## src/rtl/cpu_pipe_pkg.sv

```systemverilog
// Shared types for the ID->EX->MEM->WB pipeline control logic.
//   REG_ADDR_W  : GPR address width (32 registers)
//   shadow_t    : per-stage destination bookkeeping {valid, rd, we, is_load}
//   fwd_sel_t   : one-hot ALU operand bypass select {alu_alu, bypass_alu, dmem_alu}
//   is_writer() : stage will actually update a non-r0 register
package cpu_pipe_pkg;

    localparam int unsigned REG_ADDR_W = 5;

    typedef logic [REG_ADDR_W-1:0] reg_addr_t;

    typedef struct packed {
        logic      valid;
        reg_addr_t rd;
        logic      we;
        logic      is_load;
    } shadow_t;

    typedef struct packed {
        logic alu_alu;     // alu_out_d2 (producer one stage ahead)
        logic bypass_alu;  // alu_out_d3 (ALU producer two stages ahead)
        logic dmem_alu;    // DOut_d3    (load producer two stages ahead)
    } fwd_sel_t;

    localparam fwd_sel_t FwdNone    = 3'b000;
    localparam fwd_sel_t FwdExAlu   = 3'b100;
    localparam fwd_sel_t FwdMemAlu  = 3'b010;
    localparam fwd_sel_t FwdMemDmem = 3'b001;

    // r0 is hardwired to zero, so a write to it never produces a value worth bypassing.
    function automatic logic is_writer(input shadow_t s);
        return s.valid & s.we & (s.rd != '0);
    endfunction

endpackage

```

## src/rtl/fwd_src_sel.sv

```systemverilog
// Per-operand bypass source selection (purely combinational).
//   use_rs  in  : consumer actually reads this operand
//   rs      in  : consumer source register
//   ex_sh   in  : shadow of the instruction currently in EX
//   mem_sh  in  : shadow of the instruction currently in MEM
//   sel     out : one-hot select, nearest producer wins, FwdNone when no hazard
module fwd_src_sel
    import cpu_pipe_pkg::*;
(
    input  logic      use_rs,
    input  reg_addr_t rs,
    input  shadow_t   ex_sh,
    input  shadow_t   mem_sh,
    output fwd_sel_t  sel
);

    always_comb begin
        sel = FwdNone;
        if (use_rs && (rs != '0)) begin
            // A load in EX has no data yet; the stall logic covers that case, so fall through
            // to the older MEM producer here.
            if (is_writer(ex_sh) && (ex_sh.rd == rs) && !ex_sh.is_load) begin
                sel = FwdExAlu;
            end else if (is_writer(mem_sh) && (mem_sh.rd == rs)) begin
                sel = mem_sh.is_load ? FwdMemDmem : FwdMemAlu;
            end
        end
    end

endmodule

```

## src/rtl/fwd_hazard_ctrl.sv

```systemverilog
// Forwarding / load-use hazard controller for the ALU operand bypass muxes.
//   clk, rst_n              : clock, asynchronous active-low reset
//   pipe_adv                : pipeline advance; 0 freezes all state here
//   flush                   : kill the instruction entering EX
//   id_*                    : decoded ID-stage instruction (sources, dest, load flag)
//   alu_alu_s1/2            : operand <= alu_out_d2
//   bypass_alu1/2           : operand <= alu_out_d3
//   dmem_alu1/2             : operand <= DOut_d3
//   stall_id                : combinational load-use stall (hold IF/ID, bubble into EX)
//   stall_count             : saturating count of advancing stall cycles
module fwd_hazard_ctrl
    import cpu_pipe_pkg::*;
#(
    parameter int unsigned CNT_W = 32
) (
    input  logic                  clk,
    input  logic                  rst_n,
    input  logic                  pipe_adv,
    input  logic                  flush,
    input  logic                  id_valid,
    input  logic [REG_ADDR_W-1:0] id_rs1,
    input  logic [REG_ADDR_W-1:0] id_rs2,
    input  logic                  id_use_rs1,
    input  logic                  id_use_rs2,
    input  logic [REG_ADDR_W-1:0] id_rd,
    input  logic                  id_reg_we,
    input  logic                  id_is_load,
    output logic                  alu_alu_s1,
    output logic                  bypass_alu1,
    output logic                  dmem_alu1,
    output logic                  alu_alu_s2,
    output logic                  bypass_alu2,
    output logic                  dmem_alu2,
    output logic                  stall_id,
    output logic [CNT_W-1:0]      stall_count
);

    // The WB slot is not tracked: a producer three stages ahead has already been written
    // through the register file, so nothing here ever reads it.
    shadow_t        ex_q, ex_d, mem_q;
    fwd_sel_t       sel1_d, sel1_q, sel2_d, sel2_q;
    logic [CNT_W-1:0] cnt_q, cnt_d;
    logic           ex_load_hit;
    logic           bubble;

    fwd_src_sel u_sel_op1 (
        .use_rs (id_use_rs1),
        .rs     (id_rs1),
        .ex_sh  (ex_q),
        .mem_sh (mem_q),
        .sel    (sel1_d)
    );

    fwd_src_sel u_sel_op2 (
        .use_rs (id_use_rs2),
        .rs     (id_rs2),
        .ex_sh  (ex_q),
        .mem_sh (mem_q),
        .sel    (sel2_d)
    );

    always_comb begin
        ex_load_hit = is_writer(ex_q) & ex_q.is_load &
                      ((id_use_rs1 & (id_rs1 == ex_q.rd)) | (id_use_rs2 & (id_rs2 == ex_q.rd)));
        // flush outranks the stall: the consumer is being killed anyway.
        stall_id    = id_valid & ~flush & ex_load_hit;
        bubble      = stall_id | flush | ~id_valid;

        ex_d         = '0;
        ex_d.valid   = ~bubble;
        ex_d.rd      = bubble ? '0 : id_rd;
        ex_d.we      = ~bubble & id_reg_we;
        ex_d.is_load = ~bubble & id_is_load;

        cnt_d = cnt_q;
        if (stall_id && (cnt_q != {CNT_W{1'b1}})) begin
            cnt_d = cnt_q + {{(CNT_W-1){1'b0}}, 1'b1};
        end
    end

    always_ff @(posedge clk or negedge rst_n) begin
        if (!rst_n) begin
            ex_q   <= '0;
            mem_q  <= '0;
            sel1_q <= FwdNone;
            sel2_q <= FwdNone;
            cnt_q  <= '0;
        end else if (pipe_adv) begin
            mem_q  <= ex_q;
            ex_q   <= ex_d;
            sel1_q <= bubble ? FwdNone : sel1_d;
            sel2_q <= bubble ? FwdNone : sel2_d;
            cnt_q  <= cnt_d;
        end
    end

    assign alu_alu_s1  = sel1_q.alu_alu;
    assign bypass_alu1 = sel1_q.bypass_alu;
    assign dmem_alu1   = sel1_q.dmem_alu;
    assign alu_alu_s2  = sel2_q.alu_alu;
    assign bypass_alu2 = sel2_q.bypass_alu;
    assign dmem_alu2   = sel2_q.dmem_alu;
    assign stall_count = cnt_q;

endmodule

```

## config.mk

```make
export PLATFORM = ihp-sg13g2
export DESIGN_NAME = fwd_hazard_ctrl
export DESIGN_NICKNAME = d
export VERILOG_FILES = /design/src/rtl/cpu_pipe_pkg.sv /design/src/rtl/fwd_src_sel.sv /design/src/rtl/fwd_hazard_ctrl.sv
export SDC_FILE = /design/constraint.sdc
export NUM_CORES = 1
export LEC_CHECK = 0
export BUFFER_PORTS_ARGS = -buffer_cell sg13g2_buf_2
export CAP_MARGIN = 20
export CORE_MARGIN = 30
export CORE_UTILIZATION = 35
export CTS_BUF_LIST = sg13g2_buf_8 sg13g2_buf_16
export CTS_CLUSTER_SIZE = 7
export DETAILED_ROUTE_END_ITERATION = 7
export PLACE_DENSITY = 0.62
export SKIP_CTS_REPAIR_TIMING = 1
export SLEW_MARGIN = 20
export SYNTH_ARGS = -nofsm -noshare
export SYNTH_HDL_FRONTEND = slang
export SYNTH_SLANG_ARGS = --single-unit
```

## constraint.sdc

```tcl
create_clock -name clk -period 3.1 [get_ports clk]
set_input_delay 0.62 -clock clk [delete_from_list [all_inputs] [get_ports clk]]
set_output_delay 0.62 -clock clk [all_outputs]
set_load 0.01 [all_outputs]
```

# Word level (Yosys, flattened, before mapping)
# Index checks and enable logic that the tools add are counted.
[word_totals] word_cells=66 out_inout_bits=39 regBits=54 inputBits=24
[op_classes] eq_ne=7 n_addsub=1 reduce_logical=15 bitwise=18 n_mux=10
[ops] cell="$add A32 B1 Y32 const B" count=1
[ops] cell="$ne A32 B32 Y1 const B" count=1
[ops] cell="$eq A5 B5 Y1" count=6
[ops] cell="$mux W3" count=7
[ops] cell="$reduce_bool A5 Y1" count=4
[ops] cell="$and A1 B1 Y1" count=12
[ops] cell="$logic_and A1 B1 Y1" count=9
[ops] cell="$mux W5" count=1
[ops] cell="$mux W2" count=2
[ops] cell="$not A1 Y1" count=3
[ops] cell="$or A1 B1 Y1" count=3
[ops] cell="$reduce_and A2 Y1" count=1
[ops] cell="$logic_not A1 Y1" count=1

# Longest topological paths before layout
# Gate-level depths: netlist (run 1).
[logic_depth] depth_word=9 ltp_mapped=7 mapped_depth_nobuf=6

# Modules after synthesis
# Synthesis (run 1) repeated with hierarchy kept, for this count alone.
[unflattened] hier_cells=276 hier_area_um2=5285.3
[by_module_without_submodules] module="fwd_hazard_ctrl" area_each_um2=4617.6 cells_each=218 seq_area_each_um2=2645.4 instances=1
[by_module_without_submodules] module="fwd_src_sel" area_each_um2=333.8 cells_each=29 seq_area_each_um2=0.0 instances=2

# Worst setup path before layout (run 1)
# OpenSTA, ideal clock, no wires.
[synth_path] kind="input-to-output" from="input id_rs1[1]" to="output stall_id" t_required_ns=2.480 path_slack_ns=1.232 arrival_time_ns=1.248 path_buffers=0 path_stages=5 path_cell_list="xor2_1 -> nor3_1 -> a22oi_1 -> or2_1 -> nor2b_1"
[synth_via] elab_chain_len=5
[synth_rtl] item="from (decl)" line_no="fwd_hazard_ctrl.sv:21" source="input logic [REG_ADDR_W-1:0] id_rs1,"
[synth_rtl] item="$eq A5 B5 Y1" line_no="fwd_hazard_ctrl.sv:64" source="((id_use_rs1 & (id_rs1 == ex_q.rd)) | (id_use_rs2 & (id_rs2 == ex_q.rd)));"
[synth_rtl] item="$and A1 B1 Y1" line_no="fwd_hazard_ctrl.sv:64"
[synth_rtl] item="$or A1 B1 Y1" line_no="fwd_hazard_ctrl.sv:64"
[synth_rtl] item="$and A1 B1 Y1" line_no="fwd_hazard_ctrl.sv:63" source="ex_load_hit = is_writer(ex_q) & ex_q.is_load &"
[synth_rtl] item="$and A1 B1 Y1" line_no="fwd_hazard_ctrl.sv:66" source="stall_id = id_valid & ~flush & ex_load_hit;"
[synth_rtl] item="to (decl)" line_no="fwd_hazard_ctrl.sv:34" source="output logic stall_id,"
# Every way passes these cells.

# Worst setup path in the final report (run 1)
# Ends and elaborated chain as after synthesis.

==> results.tsv, run 1 <==
stage	metric	value	unit
place	Place WS	0.958	ns
power_and_ir_drop	P_leak	530	nW
floorplanning	io pins	63	
place	GP Congestion	0.511	
hold_path	hold depth	2	
critical_path	critical path class	in2out	
sta	Slew Viols, Final	0	
clock_tree	TritonCTS clock tree	done	
floorplanning	Die X	178	um
sta	Tcrit/Tclk final	69.1	%
hold_path	HP Start	bypass_alu2	
sta	Worst slew margin	87.1	%
clock_tree	CTS Sinks	54	
sta	min Tclk post-route	2.14	ns
global_routing	grt ovf	0	
yosys	Syn Inst Count	254	
critical_path	Critical Path RT	2.48	ns
hold_path	hold crit path type	reg2reg	
floorplanning	row cnt	31	
global_routing	vias in the first global route	2210	
sta	setup TNS	0	ns
place	Final HPWL DP	7810	um
place	PortBufs	62	
sta	Max Clk Rate	0.467	GHz
hold_path	hold worst-path end	bypass_alu2	
detailed_routing	DRT antenna net count	0	
power_and_ir_drop	Pwr Density	245	nW/um2
floorplanning	chip height	178	um
sta	final setup fails	0	
floorplanning	die area	31800	um2
yosys	syn nets	278	
power_and_ir_drop	Max rail drop VDD	2100	uV
sta	max-fanout violation count	0	
clock_tree	Clk Latency, worst-skew pair	0.18	ns
global_routing	GRT Resource Usage Total	4.22	%
layout	area of the multi-input gates	2160	um2
clock_tree	Num CTS Buffers	9	
layout	area delta synth->final	17.0	%
outcome	status	finished clean	
floorplanning	Std-Cell Core Area	13800	um2
critical_path	Critical Path Fanout Max	4	
sta	Hold Fails Final Rpt	0	
yosys	area of the mapped netlist	4890	um2
clock_tree	CTS Buffer Depth	2	
global_routing	largest net degree at the start of global routing	9	
clock_tree	CTS clk-pin slew, worst paths	0.03	ns
yosys	yosys warns	1	
critical_path	type of origin of the critical path	input pin	
clock_tree	H-tree depth	3	
layout	most common cell after layout, fill and taps aside	buf_2	
layout	proportion of layout cells with a drive suffix above 1	22.5	%
yosys	Seq cells post-synth	54	
floorplanning	Initial Util	35.5	%
power_and_ir_drop	internal power	1.20	mW
detailed_routing	post-DR wirelength/cell	28.6	um
layout	diode count	0	
sta	Final WS setup	0.957	ns
flow_run	Max-cap violations	0	
critical_path	Critical Path AT	1.52	ns
global_routing	first-pass GRT wire length	14700	um
layout	Filler cells	849	
power_and_ir_drop	clock network power share	26.8	%
floorplanning	n_taps	0	
layout	Sequential Area	2650	um2
sta	unrepaired setup endpoints after global routing	false	
detailed_routing	Vias	1943	
power_and_ir_drop	Switching Share	14.4	%
critical_path	FF-to-FF setup slack	1.43	ns
power_and_ir_drop	Sequential Power Share	68.5	%
detailed_routing	DRC errors left	0	
global_routing	initial antenna violation count	0	
sta	Worst Skew	0.00146	ns
critical_path	Worst Setup End Kind	output pin	
layout	Layout Nets	357	
detailed_routing	vias per cell	5.83	
clock_tree	Clock Root Buffer	buf_8	
detailed_routing	Pre-Repair DR Iteration Count	4	
layout	commonest non-fill, non-tap cells in the layout	buf_2, dfrbpq_1, xnor2_1	
critical_path	r2r startpoint	stall_count[0]	
yosys	Syn Area/Cell	19.3	um2
critical_path	RR Endpoint	stall_count[27]	
yosys	Seq/Total Area, Yosys	54.1	%
critical_path	worst-case reg-to-reg path depth	6	
detailed_routing	number of DRC markers in iteration 0	49	
power_and_ir_drop	combinational share of power	4.7	%
sta	Tightest Pin Transition	0.324	ns
yosys	Synth cell types	26	
power_and_ir_drop	NetSw	0.203	mW
detailed_routing	Post-Route WL	9530	um
[state kept, by name, summed over array words and instances, names as in the netlist]
register and flops:
mem_q 8, alu_alu_s1 1, bypass_alu1 1, ex_q 8
dmem_alu2 1, stall_count 32, dmem_alu1 1, alu_alu_s2 1
bypass_alu2 1
[metrics by stage]
step           utilization (%)  std cells  area, um2  hold slack [ns]  power (mW)
3_3_place_gp              39.9        322       5500            0.280        1.04
3_5_place_dp              39.9        322       5500            0.283        1.04
2_1_floorplan                -        254       4890            0.291        1.01
4_1_cts                   41.5        333       5720            0.293        1.42
5_1_grt                   41.5        333       5720            0.307        1.45
6_report                  41.5        333       5720            0.289        1.40
[worst max path at each step]
| stage | cells past startpoint | slack [ns] | end | from |
|---|---|---|---|---|
| 2_1_floorplan | 5 | 1.23 | stall_id | id_rs1[1] |
| 3_3_place_gp | 7 | 0.97 | stall_id | id_rs2[1] |
| 3_5_place_dp | 7 | 0.96 | stall_id | id_rs1[1] |
| 4_1_cts | 7 | 0.95 | stall_id | id_rs2[1] |
| 5_1_grt | 7 | 0.86 | stall_id | id_rs2[1] |
| 6_report | 7 | 0.96 | stall_id | id_rs1[1] |
[final cells by class]
type | count | area share (%)
multi-input combinational | 185 | 37.7
sequential | 54 | 46.2
timing repair buffer | 74 | 11.4
inverter | 9 | 0.856
clock inverter | 2 | 0.190
clock buffer | 9 | 3.71
[critical path, stage by stage]
cell,delay (ns)
buf_2,0.08
xor2_1,0.10
nor3_1,0.16
a22oi_1,0.20
or2_1,0.19
nor2b_1,0.08
buf_2,0.10
[power groups by stage]
stage	logic [mW]	clock network, mW	registers [mW]
global placement	0.0654	0	0.971
CTS	0.0665	0.389	0.963
global route	0.0726	0.414	0.963
floorplan	0.0369	0	0.968
detailed placement	0.0664	0	0.972
finish	0.0658	0.376	0.963
[layer usage]
metal / routed length, um / part of all wire, % / track usage, % / vias to the layer above
Metal5: 0 / 0 / 0 / -
Metal4: 21 / 0.22 / 0 / 0
Metal3: 4520 / 47 / 7.13 / 4
Metal2: 4990 / 52 / 10.0 / 855
Metal1: - / - / - / 1084
[synthesized netlist by cell type]
| cell | n | area, um2 |
|---|---|---|
| a21o_1 | 8 | 102 |
| a21oi_1 | 1 | 9.07 |
| a22oi_1 | 1 | 10.8 |
| and2_1 | 5 | 45.4 |
| and3_1 | 5 | 63.5 |
| and4_1 | 3 | 43.5 |
| and4_2 | 1 | 16.3 |
| buf_1 | 6 | 43.5 |
| dfrbpq_1 | 54 | 2650 |
| inv_1 | 9 | 49.0 |
| mux2_1 | 10 | 181 |
| nand2_1 | 9 | 65.3 |
| nand2b_1 | 10 | 90.7 |
| nand3_1 | 17 | 154 |
| nand4_1 | 14 | 152 |
| nor2_1 | 11 | 79.8 |
| nor2b_1 | 10 | 90.7 |
| nor3_1 | 11 | 99.8 |
| nor3_2 | 1 | 16.3 |
| nor4_1 | 6 | 65.3 |
| nor4_2 | 1 | 21.8 |
| o21ai_1 | 6 | 54.4 |
| or2_1 | 1 | 9.07 |
| or4_1 | 5 | 72.6 |
| xnor2_1 | 29 | 421 |
| xor2_1 | 20 | 290 |
[logic make-up (layout without fill, tap and decap cells)]
group / after synthesis / in the layout / synth area share (%)
XOR/XNOR: 49 / 49 / 14.5
AND/OR/NAND/NOR: 110 / 110 / 22.2
buffers and inverters: 15 / 94 / 1.89
multiplexers: 10 / 10 / 3.71
flip-flops: 54 / 54 / 54.1
AO/OA/AOI/OAI: 16 / 16 / 3.60
Note: power is estimated with default switching activity, not from simulation.
==> run 2: changes to the inputs <==
--- a/config.mk
+++ b/config.mk
@@ -5,6 +5,7 @@
 export SDC_FILE = /design/constraint.sdc
 export NUM_CORES = 1
 export LEC_CHECK = 0
+export ABC_AREA = 1
 export BUFFER_PORTS_ARGS = -buffer_cell sg13g2_buf_2
 export CAP_MARGIN = 20
 export CORE_MARGIN = 30
@@ -12,7 +13,7 @@
 export CTS_BUF_LIST = sg13g2_buf_8 sg13g2_buf_16
 export CTS_CLUSTER_SIZE = 7
 export DETAILED_ROUTE_END_ITERATION = 7
-export PLACE_DENSITY = 0.62
+export PLACE_DENSITY = 0.61
 export SKIP_CTS_REPAIR_TIMING = 1
 export SLEW_MARGIN = 20
 export SYNTH_ARGS = -nofsm -noshare
==> constraint.sdc (replaced) <==
create_clock -name clk -period 2.2 [get_ports clk]
set_input_delay 0.44 -clock clk [delete_from_list [all_inputs] [get_ports clk]]
set_output_delay 0.44 -clock clk [all_outputs]
set_load 0.01 [all_outputs]
==> run 2 against run 1 <==
  * Sequential power grew 41%
  * Largest power group unchanged
  * Highest routed layer unchanged
  * Cell count grew 45%
  * Register-to-register slack lost 1.3 ns
  * First-iteration DRC count grew to 2.6 times the previous value
  * Synthesized cell count up 46%
  * Via count rose by 35%
  * Total power grew 43%
==> results.tsv, run 2 <==
stage	metric	value	unit	change
detailed_routing	Vias	2618		+35%
critical_path	type of origin of the critical path	flip-flop		
sta	Final WS setup	0.124	ns	-0.832 ns
yosys	syn nets	396		+42%
clock_tree	Num CTS Buffers	9		unchanged
layout	Filler cells	927		+9.2%
layout	diode count	0		unchanged
place	GP Congestion	0.501		-1.8%
layout	proportion of layout cells with a drive suffix above 1	21.7	%	-0.78 points
detailed_routing	Pre-Repair DR Iteration Count	4		unchanged
critical_path	Critical Path AT	2.13	ns	+0.61 ns
clock_tree	CTS Buffer Depth	2		unchanged
hold_path	hold crit path type	reg2reg		
clock_tree	Clk Latency, worst-skew pair	0.18	ns	about the same
sta	Slew Viols, Final	0		unchanged
floorplanning	Initial Util	36.3	%	+0.81 points
yosys	Yosys top cell by area	dfrbpq_1		
detailed_routing	Metal3 wire len	5270	um	+17%
layout	Layout Nets	502		+41%
clock_tree	CTS clk-pin slew, worst paths	0.03	ns	about the same
detailed_routing	max layer used	Metal4		
yosys	top area cells in the synthesized netlist	dfrbpq_1, nand2_1, xnor2_1		
detailed_routing	post-DR wirelength/cell	23.7	um	-17%
critical_path	critical path class	reg2reg		
yosys	area share of the largest cell type after synthesis	48.4	%	-5.6 points
yosys	yosys warns	1		unchanged
yosys	Seq/Total Area, Yosys	48.4	%	-5.6 points
global_routing	grt ovf	0		unchanged
detailed_routing	vias per cell	5.42		-7.1%
sta	unrepaired setup endpoints after global routing	true		
sta	Tightest Pin Transition	0.238	ns	-0.0863 ns
critical_path	Critical Path RT	2.26	ns	-0.22 ns
sta	Hold Fails Final Rpt	0		unchanged
yosys	Syn Area/Cell	14.7	um2	-24%
sta	final setup fails	0		unchanged
critical_path	Critical Path Fanout Max	8		+4
floorplanning	Die X	185	um	+3.7%
yosys	area of the mapped netlist	5460	um2	+12%
sta	Tcrit/Tclk final	94.3	%	
yosys	most frequent cells after synthesis	nand2_1, dfrbpq_1, inv_1		
yosys	Synth Flop Type	dfrbpq_1		
layout	max reg flops	32		unchanged
floorplanning	chip height	185	um	+3.7%
place	Place WS	-0.0846	ns	-1.04 ns
outcome	status	finished clean		
floorplanning	n_taps	0		unchanged
global_routing	vias in the first global route	2646		+20%
global_routing	largest net degree at the start of global routing	9		unchanged
flow_run	Max-cap violations	0		unchanged
floorplanning	Std-Cell Core Area	15000	um2	+9.1%
floorplanning	die area	34200	um2	+7.6%
layout	fin util	44.0	%	+2.5 points
sta	min Tclk post-route	2.08	ns	
sta	max-fanout violation count	0		unchanged
clock_tree	Clock Root Buffer	buf_8		
power_and_ir_drop	Max rail drop VDD	4190	uV	+100%
place	Final HPWL DP	9150	um	+17%
yosys	Syn Inst Count	372		+46%
layout	Cell Count, Final, Fillers Out	483		+45%
detailed_routing	DRT antenna net count	0		unchanged
layout	area delta synth->final	21.1	%	
clock_tree	TritonCTS clock tree	done		
global_routing	GRT Resource Usage Total	4.46	%	+0.24 points
sta	setup TNS	0	ns	unchanged
detailed_routing	Post-Route WL	11500	um	+20%
sta	Worst Skew	0.00453	ns	+0.00306 ns
sta	Worst slew margin	90.5	%	+3.4 points
detailed_routing	DRC errors left	0		unchanged
detailed_routing	Metal2 wire length	6120	um	+23%
clock_tree	H-tree depth	3		unchanged
global_routing	initial antenna violation count	0		unchanged
power_and_ir_drop	P_leak	559	nW	+5.4%
detailed_routing	Metal4 wire len	63	um	+200%
floorplanning	io pins	63		unchanged
layout	commonest non-fill, non-tap cells in the layout	nand2_1, buf_2, dfrbpq_1		
yosys	Synth cell types	26		unchanged
floorplanning	row cnt	32		+3.2%
place	post-placement cell count	457		+42%
place	PortBufs	62		unchanged
global_routing	first-pass GRT wire length	17300	um	+18%
sta	Max Clk Rate	0.482	GHz	
layout	most common cell after layout, fill and taps aside	nand2_1		
detailed_routing	number of DRC markers in iteration 0	127		+160%
power_and_ir_drop	Pwr Density	304	nW/um2	+24%
clock_tree	CTS Sinks	54		unchanged
yosys	Seq cells post-synth	54		unchanged
yosys	most common cell in the synthesized netlist	nand2_1		
critical_path	Worst Setup End Kind	flip-flop		
==> run 2: cell count changes after synthesis, sizes merged, moves of 5 or more <==
| cell | change |
|---|---|
| a21o | -7 |
| a21oi | +6 |
| inv | +30 |
| mux2 | -9 |
| nand2 | +125 |
| nand2b | -7 |
| nand4 | -6 |
| o21ai | +16 |
| or4 | -5 |
| xor2 | -10 |
==> run 2: layout make-up <==
cell class	instances	area, um2	share of cell area, %
multi-input cells	270	2530	38.2
repair buffers	104	973	14.7
inverters	39	212	3.21
clock buffers	9	212	3.21
flip-flops and latches	54	2650	40.1
clock inverters	7	38.1	0.576
==> run 2: logic make-up after synthesis <==
logic type | Yosys count | share of synthesized area (%)
simple gates | 199 | 29.8
mux | 1 | 0.332
flops | 54 | 48.4
compound gates | 34 | 5.91
xor+xnor | 36 | 9.57
buf+inv | 48 | 5.98
==> run 2: critical path, cell delays in order (launching register included) <==
cell      delay, ns
dfrbpq_2       0.20
nand2_2        0.08
nor3_2         0.11
nand4_1        0.16
nor3_2         0.13
nand4_1        0.18
nor3_2         0.14
nand4_1        0.10
buf_2          0.11
nor2_2         0.07
nand3_1        0.11
nor3_2         0.13
nand3_1        0.11
nand2_2        0.06
buf_8          0.09
buf_8          0.09
nand2_2        0.04
nand2_1        0.05
==> run 2: path summary, 6_finish.rpt <==
path	end	from	cells after the start	slack [ns]
setup / recovery	stall_count[6]	stall_count[1]	17	0.12
hold / removal	alu_alu_s2	alu_alu_s2	2	0.29
setup reg to reg	stall_count[6]	stall_count[1]	17	0.12
hold reg to reg	alu_alu_s2	alu_alu_s2	2	0.29
max in group asynchronous	stall_count[23]	rst_n	3	1.20
min in group asynchronous	ex_q[6]	rst_n	1	0.48
==> run 2: layer usage <==
layer / track usage [%] / up-vias
Metal5: 0 / -
Metal4: 0 / 0
Metal3: 7.31 / 20
Metal2: 10.9 / 1164
Metal1: - / 1434
==> run 2: stage by stage <==
stage / power [mW] / instance area (um2) / hold slack, ns
after detailed placement: 1.47 / 6170 / 0.284
final: 2.01 / 6620 / 0.288
after floorplan: 1.42 / 5480 / 0.273
after CTS: 2.02 / 6420 / 0.293
after global placement: 1.47 / 6170 / 0.283
after global routing: 2.07 / 6620 / 0.310
==> run 2: where the power goes <==
group | switching [mW] | internal, mW | total, mW
Sequential | 0.0133 | 1.35 | 1.36
Clock | 0.245 | 0.311 | 0.557
Combinational | 0.0510 | 0.0402 | 0.0912
Total | 0.310 | 1.70 | 2.01
==> run 3: changes to the inputs <==
--- a/config.mk
+++ b/config.mk
@@ -8,12 +8,14 @@
 export ABC_AREA = 1
 export BUFFER_PORTS_ARGS = -buffer_cell sg13g2_buf_2
 export CAP_MARGIN = 20
+export CELL_PAD_IN_SITES_DETAIL_PLACEMENT = 0
+export CELL_PAD_IN_SITES_GLOBAL_PLACEMENT = 1
 export CORE_MARGIN = 30
 export CORE_UTILIZATION = 35
 export CTS_BUF_LIST = sg13g2_buf_8 sg13g2_buf_16
 export CTS_CLUSTER_SIZE = 7
 export DETAILED_ROUTE_END_ITERATION = 7
-export PLACE_DENSITY = 0.61
+export PLACE_DENSITY = 0.74
 export SKIP_CTS_REPAIR_TIMING = 1
 export SLEW_MARGIN = 20
 export SYNTH_ARGS = -nofsm -noshare
==> constraint.sdc (replaced) <==
create_clock -name clk -period 2.5 [get_ports clk]
set_input_delay 0.5 -clock clk [delete_from_list [all_inputs] [get_ports clk]]
set_output_delay 0.5 -clock clk [all_outputs]
set_load 0.01 [all_outputs]
==> run 3 against run 2 <==
  * Via count grew 0.92%
  * Clock skew down 0.0029 ns
  * Total power shrank 13%
  * Fmax fell by 15%
  * Utilization down 0.54 points
  * Largest cell class unchanged
  * First-iteration DRC count is 18% lower
  * Sequential share of layout area rose by 0.53 points
==> results.tsv, run 3 (synthesis results as in run 2) <==
stage	metric	value	unit	change
outcome	status	finished clean		
place	GP Congestion	0.501		-0.18%
global_routing	vias in the first global route	2660		+0.53%
clock_tree	TritonCTS clock tree	done		
floorplanning	Std-Cell Core Area	15000	um2	unchanged
layout	commonest non-fill, non-tap cells in the layout	nand2_1, buf_2, dfrbpq_1		
sta	Slew Viols, Final	0		unchanged
detailed_routing	post-DR wirelength/cell	24.1	um	+1.5%
floorplanning	n_taps	0		unchanged
floorplanning	Initial Util	36.3	%	unchanged
sta	final setup fails	0		unchanged
global_routing	GRT Resource Usage Total	4.56	%	+0.097 points
floorplanning	Die X	185	um	unchanged
sta	min Tclk post-route	2.44	ns	+0.365 ns
global_routing	largest net degree at the start of global routing	9		unchanged
clock_tree	CTS Buffer Depth	2		unchanged
layout	post-route design area	6530	um2	-1.2%
detailed_routing	Vias	2642		+0.92%
global_routing	Metal4 usage	0	%	unchanged
layout	Layout Nets	512		+2.0%
floorplanning	io pins	63		unchanged
critical_path	RR Endpoint	stall_count[15]		
critical_path	Critical Path AT	2.49	ns	+0.36 ns
sta	Tightest Pin Transition	0.240	ns	+0.00232 ns
place	PortBufs	62		unchanged
power_and_ir_drop	P_leak	552	nW	-1.3%
critical_path	Critical Path RT	2.55	ns	+0.29 ns
global_routing	Metal2 Usage GRT	11.8	%	+0.87 points
sta	Worst Skew	0.00160	ns	-0.00292 ns
clock_tree	H-tree depth	3		unchanged
sta	Tcrit/Tclk final	97.6	%	+3.3 points
global_routing	Most Crowded Layer GR	Metal2		
place	dpl cell area	6110	um2	-0.91%
hold_path	hold crit path type	reg2reg		
clock_tree	CTS clk-pin slew, worst paths	0.03	ns	about the same
global_routing	grt ovf	0		unchanged
detailed_routing	number of DRC markers in iteration 0	104		-18%
detailed_routing	DRC errors left	0		unchanged
detailed_routing	DRT antenna net count	0		unchanged
flow_run	Max-cap violations	0		unchanged
layout	area delta synth->final	19.6	%	
detailed_routing	vias per cell	5.41		-0.12%
critical_path	type of origin of the critical path	flip-flop		
sta	max-fanout violation count	0		unchanged
critical_path	FF-to-FF setup slack	0.06	ns	-0.06 ns
floorplanning	row cnt	32		unchanged
global_routing	first-pass GRT wire length	17700	um	+2.1%
critical_path	worst-case reg-to-reg path depth	26		+9
sta	Worst slew margin	90.4	%	-0.093 points
clock_tree	Clock Root Buffer	buf_8		
power_and_ir_drop	Max rail drop VDD	2970	uV	-29%
critical_path	Worst Setup End Kind	flip-flop		
clock_tree	CTS Sinks	54		unchanged
hold_path	HP Start	alu_alu_s1		
place	Final HPWL DP	9160	um	about the same
critical_path	Critical Path Fanout Max	4		-4
detailed_routing	Pre-Repair DR Iteration Count	4		unchanged
power_and_ir_drop	Pwr Density	269	nW/um2	-12%
detailed_routing	Post-Route WL	11700	um	+2.6%
layout	most common cell after layout, fill and taps aside	nand2_1		
sta	Max Clk Rate	0.410	GHz	-15%
layout	proportion of layout cells with a drive suffix above 1	18.6	%	-3.1 points
clock_tree	Num CTS Buffers	9		unchanged
critical_path	r2r startpoint	stall_count[1]		
layout	fin util	43.4	%	-0.54 points
layout	diode count	0		unchanged
critical_path	critical path class	reg2reg		
clock_tree	Clk Latency, worst-skew pair	0.17	ns	about the same
global_routing	initial antenna violation count	0		unchanged
global_routing	Metal3 Use GR	6.98	%	-0.34 points
floorplanning	chip height	185	um	unchanged
hold_path	hold depth	2		unchanged
sta	Hold Fails Final Rpt	0		unchanged
floorplanning	die area	34200	um2	unchanged
hold_path	hold worst-path end	alu_alu_s1		
layout	max reg flops	32		unchanged
## run 3: changes by cell type in the layout (fill, tap and decap cells not counted), sizes merged
cell / before / now
buf: 113 / 123
inv: 46 / 41
## run 3: routing by layer
| metal | wire [um] | share of wire (%) | vias to the layer above |
|---|---|---|---|
| Metal1 | - | - | 1449 |
| Metal2 | 6590 | 56 | 1160 |
| Metal3 | 4960 | 42 | 33 |
| Metal4 | 199 | 1.7 | 0 |
| Metal5 | 0 | 0 | - |
## run 3: worst max-delay path by stage
| stage | depth (start not counted) | slack, ns | from | end |
|---|---|---|---|---|
| after floorplan | 15 | 0.20 | stall_count[0] | stall_count[25] |
| after detailed placement | 15 | -0.03 | stall_count[1] | stall_count[3] |
| after CTS | 15 | -0.06 | stall_count[1] | stall_count[1] |
| after global routing | 26 | -0.11 | stall_count[1] | stall_count[15] |
| final | 26 | 0.06 | stall_count[1] | stall_count[15] |
| after global placement | 15 | 0.17 | stall_count[1] | stall_count[1] |
## run 3: layout make-up
cell class	instances	area, um2
fillers	972	8500
repair buffers	114	956
clock inverters	2	10.9
flip-flops and latches	54	2650
clock buffers	9	212
inverters	39	212
multi-input cells	270	2490
## run 3: worst max-delay path, stage by stage, from the launching register on
cell	delay, ns
dfrbpq_2	0.20
nand2_2	0.06
nor3_2	0.11
nand4_1	0.16
nor3_2	0.13
nand4_1	0.13
buf_2	0.11
buf_1	0.07
buf_1	0.07
buf_1	0.06
buf_1	0.07
buf_1	0.07
buf_1	0.06
buf_1	0.07
buf_1	0.08
buf_1	0.08
buf_1	0.08
buf_1	0.06
buf_1	0.06
buf_1	0.07
buf_1	0.07
buf_1	0.06
buf_1	0.06
o21ai_1	0.09
nor2b_1	0.11
nand2_1	0.07
nand2_1	0.05
## run 3: where the power goes
part           switching [mW]  internal [mW]
Sequential             0.0121           1.19
Combinational          0.0443         0.0357
Clock                   0.207          0.268
Total                   0.263           1.49
## run 3: per-stage QoR
| step | total power, mW | instances | setup TNS (ns) | hold WS [ns] | setup WS (ns) |
|---|---|---|---|---|---|
| final | 1.75 | 488 | 0 | 0.295 | 0.0599 |
| after global routing | 1.81 | 488 | -0.402 | 0.322 | -0.114 |
| after CTS | 1.77 | 463 | -0.463 | 0.299 | -0.0601 |
| after detailed placement | 1.29 | 452 | -0.229 | 0.288 | -0.0349 |
| after global placement | 1.29 | 452 | 0 | 0.284 | 0.171 |
| after floorplan | 1.25 | 372 | 0 | 0.273 | 0.201 |
